## config.mk

```make
export PLATFORM = asap7
export DESIGN_NAME = fetch_unit
export DESIGN_NICKNAME = d
export VERILOG_FILES = /design/src/rtl/fetch_unit.sv
export SDC_FILE = /design/constraint.sdc
export NUM_CORES = 1
export LEC_CHECK = 0
export ABC_CLOCK_PERIOD_IN_PS = 630
export BUFFER_PORTS_ARGS = -buffer_cell BUFx2_ASAP7_75t_R
export CELL_PAD_IN_SITES_DETAIL_PLACEMENT = 0
export CELL_PAD_IN_SITES_GLOBAL_PLACEMENT = 2
export CORE_ASPECT_RATIO = 0.8
export CORE_MARGIN = 1.5
export CORE_UTILIZATION = 37
export CORNER = WC
export CTS_CLUSTER_DIAMETER = 8
export DETAILED_ROUTE_END_ITERATION = 7
export PLACE_DENSITY = 0.86
export SETUP_SLACK_MARGIN = 30.0
export SLEW_MARGIN = 5
export SYNTH_ARGS = -nofsm -noshare
export SYNTH_HDL_FRONTEND = slang
export SYNTH_SLANG_ARGS = --single-unit
```

## constraint.sdc

```tcl
# times in ps, capacitances in fF
create_clock -name Clk -period 630 [get_ports Clk]
set_input_delay 31.5 -clock Clk [delete_from_list [all_inputs] [get_ports Clk]]
set_output_delay 31.5 -clock Clk [all_outputs]
set_load 2 [all_outputs]
```

## src/rtl/fetch_unit.sv

```systemverilog
// Instruction fetch stage: steers the enable-less ProgramCounter, issues one
// instruction-memory request at a time and loads the IF/ID register.
module fetch_unit #(
    parameter logic [31:0] RESET_PC = 32'h0000_0000
) (
    input  logic        Clk,
    input  logic        Reset,
    input  logic [31:0] PCResult,
    output logic [31:0] Address,
    input  logic        Stall,
    input  logic        BranchTaken,
    input  logic [31:0] BranchTarget,
    input  logic        Jump,
    input  logic [31:0] JumpTarget,
    output logic        ImemReq,
    output logic [31:0] ImemAddr,
    input  logic        ImemReady,
    input  logic [31:0] ImemData,
    output logic [31:0] IF_Instruction,
    output logic [31:0] IF_PCPlus4,
    output logic        IF_Valid
);

    typedef enum logic [1:0] {
        IDLE  = 2'd0,
        FETCH = 2'd1,
        HOLD  = 2'd2
    } state_t;

    state_t      state_reg, state_next;
    logic        kill_reg, kill_next;
    logic [31:0] redirect_pc_reg, redirect_pc_next;
    logic [31:0] skid_reg, skid_next;
    logic [31:0] instr_reg, instr_next;
    logic [31:0] pcp4_reg, pcp4_next;
    logic        valid_reg, valid_next;

    logic        redirect;
    logic [31:0] target_raw;
    logic [31:0] target;
    logic [31:0] pc_plus4;

    // Branch wins over jump; targets are always word aligned.
    assign redirect   = BranchTaken | Jump;
    assign target_raw = BranchTaken ? BranchTarget : JumpTarget;
    assign target     = {target_raw[31:2], 2'b00};
    assign pc_plus4   = PCResult + 32'd4;

    always_comb begin
        state_next       = state_reg;
        kill_next        = kill_reg;
        redirect_pc_next = redirect_pc_reg;
        skid_next        = skid_reg;
        instr_next       = instr_reg;
        pcp4_next        = pcp4_reg;
        // IF/ID holds under stall, otherwise bubbles; a redirect always flushes.
        valid_next       = (Stall && !redirect) ? valid_reg : 1'b0;
        Address          = PCResult;
        ImemReq          = 1'b0;
        ImemAddr         = PCResult;

        case (state_reg)
            IDLE: begin
                state_next = FETCH;
            end
            FETCH: begin
                ImemReq = 1'b1;
                if (!ImemReady) begin
                    if (redirect) begin
                        kill_next        = 1'b1;
                        redirect_pc_next = target;
                    end
                end else if (kill_reg || redirect) begin
                    Address    = redirect ? target : redirect_pc_reg;
                    kill_next  = 1'b0;
                    valid_next = 1'b0;
                end else if (!Stall) begin
                    instr_next = ImemData;
                    pcp4_next  = pc_plus4;
                    valid_next = 1'b1;
                    Address    = pc_plus4;
                end else begin
                    skid_next  = ImemData;
                    state_next = HOLD;
                end
            end
            HOLD: begin
                if (redirect) begin
                    Address    = target;
                    valid_next = 1'b0;
                    state_next = FETCH;
                end else if (!Stall) begin
                    instr_next = skid_reg;
                    pcp4_next  = pc_plus4;
                    valid_next = 1'b1;
                    Address    = pc_plus4;
                    state_next = FETCH;
                end
            end
            default: begin
                state_next = IDLE;
            end
        endcase

        // Reset overrides the PC steering and abandons any open request.
        if (Reset) begin
            Address = RESET_PC;
            ImemReq = 1'b0;
        end
    end

    always_ff @(posedge Clk) begin
        if (Reset) begin
            state_reg       <= IDLE;
            kill_reg        <= 1'b0;
            redirect_pc_reg <= 32'd0;
            skid_reg        <= 32'd0;
            instr_reg       <= 32'd0;
            pcp4_reg        <= 32'd0;
            valid_reg       <= 1'b0;
        end else begin
            state_reg       <= state_next;
            kill_reg        <= kill_next;
            redirect_pc_reg <= redirect_pc_next;
            skid_reg        <= skid_next;
            instr_reg       <= instr_next;
            pcp4_reg        <= pcp4_next;
            valid_reg       <= valid_next;
        end
    end

    assign IF_Instruction = instr_reg;
    assign IF_PCPlus4     = pcp4_reg;
    assign IF_Valid       = valid_reg;

endmodule
```

==> metrics.cfg, run 1 <==
[final_layout]
post-route-cell-area_um2 = 159
syn_to_final_growth_pct = 27.4
final_common_cell = BUFx2
nFillCells = 1732
layout-drive-gt1-share = 0.587
final_cell_mix = 479 x BUFx2, 130 x DFFHQNx1, 104 x INVx1
nets = 1466
diodes = 0

[die]
die-height_um = 19.4
pin_count = 264
num_rows = 60
die_area_um2 = 456
start_util = 0.375
core_um2 = 332
die_w_um = 23.5

[drt]
drcViolationCount = 0
antenna_left = 0
drtIter0Drc = 265
via_count = 10800
wl_per_cell_um = 2.46
drt_wl_total_um = 3610
drtPass1Iterations = 4
drt-vias-per-instance = 7.36

[critical_path]
crit_chain = AND2x4, OA211x2, BUFx3, OA22x2, AO221x1, AO22x2, BUFx3
crit_type = reg -> out
cp-endpoint = Address[23]
reg2reg_to = IF_Instruction[1]$_SDFFE_PP0P_
cp-start-kind = register
cp-end-kind = output pin
r2r_start = state_reg[1]$_SDFFE_PP0P_
cp_max_fo = 4
crit_top_cell = BUFx3
path_depth = 7
crit_buf_inv = 2
critPathTopFamily = compound AO/OA/AOI/OAI gates
critPathSlowestCell = DFFHQNx2
crit_start = state_reg[1]$_SDFFE_PP0P_
required_ps = 599
cp.arrival_ps = 551
reg2reg_slack_ps = 127
max_stage_delay_ps = 106
rr_worst_depth = 6

[yosys]
yosys_warnings = 1
seq_area_frac_synth = 0.309
synthesis.area_um2 = 124
netlist_instances = 973
syn-num-nets = 1107
ys_ff_latch = 132
yosysUniqueCellTypes = 45
synth_flop_cell = DFFHQNx1
ys_async_sr_fraction = 0
synth_area_per_cell_um2 = 0.128

[placement]
placed_area_um2 = 136
hpwl_um = 2570
globalplace.congestion = 0.583
port_buffers = 259

[power]
p_clk_frac = 0.405
p_switching_w = 0.000138
internal_power_w = 0.000397
irDropWorstVdd_uv = 1750
p_per_area_nw_per_um2 = 3390
combPwrFrac = 0.211
p_leak_nw = 2080
seqPwrFrac = 0.385
netSwitchingFraction = 0.257

[global_routing]
grt_pass1_wl_um = 5440
gr-total-overflow = 0
grt_pass1_vias = 10100
grt_usage = 0.0927
grt_max_degree = 87

[cts]
cts_root_buf = BUFx4
clk_pin_slew_worst_paths_ps = 22
cts_tree = built
clock_latency_ps = 125
numCtsBuffers = 17
cts_sinks = 132
cts.path.max_buffers = 2
h-tree-depth = 4

[sta]
finalCriticalPeriod_ps = 582
rsz0062_at_grt = yes
fin_skew_ps = 7.26
setup_violations = 0
slew_headroom = -0.0102
whs_ps = 11.1
hold_viol = 0
drv_slew = 15
min_period_over_period = 0.924
clock.fmax_mhz = 1720
finalSetupTns_ps = 0
worst_pin_slew_ps = 323

[flow_run]
maxCapViolations = 0

[outcome]
failed_checks = max-slew violations
status = finished, violations left

[worst_hold_path]
hold_class = in -> reg

[per-stage QoR]
stage          setup WS, ps  instances  total power, W   util
2_1_floorplan           221        973        0.000278      -
3_3_place_gp            102       1215        0.000305  0.411
3_5_place_dp           96.1       1215        0.000306  0.411
4_1_cts                37.2       1452        0.000539  0.474
5_1_grt                26.4       1465        0.000553  0.478
6_report               48.0       1465        0.000538  0.478
[worst register-to-register path: stages (launching register included)]
cell	delay, ps
DFFHQNx2	106
AND2x4	43
AND3x4	49
OA21x2	67
BUFx3	83
OA211x2	100
AOI211x1	23
[cell usage after synthesis, types with 7 or more instances]
library cell  number  area [um^2]
AO22x1            13         1.71
AO222x2           15         2.62
AND3x1            29         2.54
NAND2x1           98         8.57
BUFx6f            10         1.46
INVx1            106         4.64
AOI211x1          32         5.60
AO21x1            11        0.962
AO22x2             8         1.17
OAI22x1           32         4.67
AOI21x1           24         2.80
OA21x2            31         3.16
DFFHQNx1         132         38.5
AOI22x1           30         4.37
BUFx3             22         1.92
XOR2x2             7         1.12
OA222x2           10         1.75
OR3x1              7        0.612
AND4x1            12         1.22
XNOR2x2           16         2.57
OA211x2           84         9.80
NOR2x1             8        0.700
AND2x2            62         5.42
BUFx2            122         8.89
[cell families after synthesis]
kind of cell | Yosys count | share of synthesized area
xor gates and xnor gates | 28 | 0.0367
AOI/OAI and AO/OA | 311 | 0.339
DFF | 132 | 0.309
buffers and inverters | 263 | 0.138
and+or+nand+nor | 239 | 0.177
[timing repair]
action	4_1_cts	5_1_grt
hold buffers	202	2
gates resized for setup	7	8
pin swaps	0	5
gates cloned	0	1
hold endpoints to repair	109	2
endpoints found under the setup margin	32	16
setup buffers	3	10
[layout make-up]
type                            count  area (um^2)  share of cell area
Clock buffer                       28         5.29              0.0334
Multi-Input combinational cell    579         69.2               0.436
Clock inverter                      4        0.321             0.00202
Timing Repair Buffer              495         37.0               0.233
Inverter                          107         4.75              0.0300
Tap cell                          120         3.50              0.0221
Sequential cell                   132         38.5               0.243
[power groups by stage]
stage | clock network [W] | registers [W] | logic (W)
floorplan | 0 | 0.000213 | 0.0000648
global placement | 0 | 0.000213 | 0.0000920
detailed placement | 0 | 0.000213 | 0.0000923
CTS | 0.000220 | 0.000207 | 0.000112
global route | 0.000227 | 0.000207 | 0.000119
finish | 0.000218 | 0.000207 | 0.000113
[layer usage]
| layer | global-route usage | routed length [um] | share of wire | vias to the layer above |
|---|---|---|---|---|
| M1 | - | - | - | 4088 |
| M2 | 0.213 | 1460 | 0.40 | 5835 |
| M3 | 0.165 | 1540 | 0.43 | 669 |
| M4 | 0.0428 | 392 | 0.11 | 185 |
| M5 | 0.0373 | 213 | 0.059 | 0 |
| M6 | 0 | 0 | 0 | 0 |
| M7 | 0 | 0 | 0 | - |
[worst min-delay path by stage]
stage / cells after the start / start / end / slack [ps]
floorplan: 2 / PCResult[27] / IF_PCPlus4[27]$_SDFFE_PP0P_ / 57
global placement: 1 / IF_Instruction[24]$_SDFFE_PP0P_ / IF_Instruction[24]$_SDFFE_PP0P_ / 85
detailed placement: 1 / IF_Instruction[8]$_SDFFE_PP0P_ / IF_Instruction[8]$_SDFFE_PP0P_ / 85
CTS: 4 / PCResult[9] / IF_PCPlus4[9]$_SDFFE_PP0P_ / 1
global route: 4 / ImemData[18] / skid_reg[18]$_SDFFE_PP0P_ / 0.1
finish: 4 / Reset / redirect_pc_reg[0]$_SDFFE_PP0P_ / 11
(Power assumes the default switching activity.)
==> inputs of run 2 (changes only) <==
BUFFER_PORTS_ARGS = unset   (was -buffer_cell BUFx2_ASAP7_75t_R)
CORE_UTILIZATION = 40   (was 37)
DONT_BUFFER_PORTS = 1   (was unset)
PLACE_DENSITY = 0.79   (was 0.86)
==> run 2 against run 1 <==
The flow now finishes without violations. Clock skew hardly changed. Final area is 4.8% lower. Power is 0.41% lower. Sequential share of layout area is 1.2 points higher. Flip-flop and latch count stayed put. Non-clock buffer count is 107 lower. First-iteration DRC count is 23% higher. Clock-buffer cell count is 6 lower. Critical path depth is 2 lower. Utilization is 2.1 points higher. Critical endpoint is now Address[3]. Largest cell class unchanged.
==> metrics.cfg, run 2 (same netlist as run 1, synthesis figures left out) <==
[final_layout]
final_cell_mix = 377 x BUFx2, 130 x DFFHQNx1, 105 x INVx1
diodes = 0
nFillCells = 1547
final_common_cell = BUFx2
nets = 1359
area.sequential_um2 = 38.5
layout-drive-gt1-share = 0.551
post-route-cell-area_um2 = 151
syn_to_final_growth_pct = 21.3
multi_input_area_um2 = 69.1

[drt]
drtIter0Drc = 325
drcViolationCount = 0
drtPass1Iterations = 4
drt-vias-per-instance = 7.71
m3_length_um = 1690
m4_length_um = 438
wl_m2_um = 1400
antenna_left = 0
drt_wl_total_um = 3710
wl_per_cell_um = 2.74
via_count = 10400

[cts]
h-tree-depth = 4
clock_latency_ps = 127
cts_sinks = 132
cts_tree = built
cts_root_buf = BUFx4
cts.path.max_buffers = 2
numCtsBuffers = 17
clk_pin_slew_worst_paths_ps = 25

[die]
die_area_um2 = 427
die-height_um = 18.8
die_w_um = 22.7
num_rows = 57
pin_count = 264
core_um2 = 303
start_util = 0.411

[sta]
setup_violations = 0
clock.fmax_mhz = 1690
fin_skew_ps = 7.30
worst_pin_slew_ps = 227
rsz0062_at_grt = yes
slew_headroom = 0.290
finalCriticalPeriod_ps = 590
drv_slew = 0
finalSetupTns_ps = 0
fin_ws_ps = 40.0
hold_viol = 0
min_period_over_period = 0.936

[power]
combPwrFrac = 0.178
p_leak_nw = 1970
p_clk_frac = 0.436
internal_power_w = 0.000395
power.total_w = 0.000535
p_switching_w = 0.000138
seqPwrFrac = 0.386
p_per_area_nw_per_um2 = 3550
netSwitchingFraction = 0.259
irDropWorstVdd_uv = 1780

[worst_hold_path]
min_from = JumpTarget[15]
hold_class = in -> reg

[critical_path]
max_stage_delay_ps = 111
cp-end-kind = output pin
required_ps = 599
critPathSlowestCell = DFFHQNx2
reg2reg_slack_ps = 105
crit_chain = AND2x4, OA211x2, OR2x2, AO222x2, OA31x2
r2r_start = state_reg[1]$_SDFFE_PP0P_
cp-start-kind = register
cp.arrival_ps = 558
crit_type = reg -> out
crit_start = state_reg[1]$_SDFFE_PP0P_
cp_max_fo = 15

[global_routing]
grt_usage = 0.0950
grt_pass1_wl_um = 4940
grt_pass1_vias = 8704
gr-total-overflow = 0
grt_max_degree = 67

[placement]
pre_cts_slack_ps = 101
globalplace.congestion = 0.568
port_buffers = 0
placed_area_um2 = 117
hpwl_um = 2360

[flow_run]
maxCapViolations = 0

[outcome]
status = finished, final reports clean

## run 2: area by class of cell
class,instances,share of cell area
tap,114,0.0220
multi-input combinational,579,0.458
inverter,107,0.0313
sequential,132,0.255
clock buffer,22,0.0337
timing repair buffer,388,0.193
clock inverter,10,0.00753
## run 2: final timing paths
| kind | end | cells after the start |
|---|---|---|
| max | Address[3] | 5 |
| min reg2reg | IF_Instruction[29]$_SDFFE_PP0P_ | 1 |
| max reg2reg | IF_Instruction[8]$_SDFFE_PP0P_ | 8 |
| min | redirect_pc_reg[15]$_SDFFE_PP0P_ | 6 |
## run 2: power groups by stage
stage / Sequential (W) / Combinational [W] / Clock [W]
floorplan: 0.000213 / 0.0000648 / 0
detailed placement: 0.000213 / 0.0000603 / 0
global placement: 0.000213 / 0.0000602 / 0
CTS: 0.000207 / 0.0000781 / 0.000235
global route: 0.000207 / 0.0000995 / 0.000243
finish: 0.000207 / 0.0000953 / 0.000233
## run 2: routing by layer
layer | GRT usage | share of wire
M2 | 0.215 | 0.38
M6 | 0 | 0
M5 | 0.0309 | 0.050
M7 | 0 | 0
M4 | 0.0478 | 0.12
M3 | 0.173 | 0.46
## run 2: metrics by stage
stage          utilization  hold slack, ps  cells
2_1_floorplan            -            57.0    973
3_3_place_gp         0.385            36.9    943
3_5_place_dp         0.385            37.2    943
4_1_cts              0.456           -72.5   1179
5_1_grt              0.499           0.346   1352
6_report             0.499            7.36   1352
## run 2: critical path: cells and delay by family (launching register included)
kind	cells	cell delay, ps
simple gates	2	122
flops	1	111
compound gates	3	193
## run 2: what timing repair did
item	CTS	global route
setup endpoints to repair	29	21
hold endpoints to repair	132	64
hold buffers	200	169
gates cloned	0	2
setup buffers	4	2
pin swaps	1	2
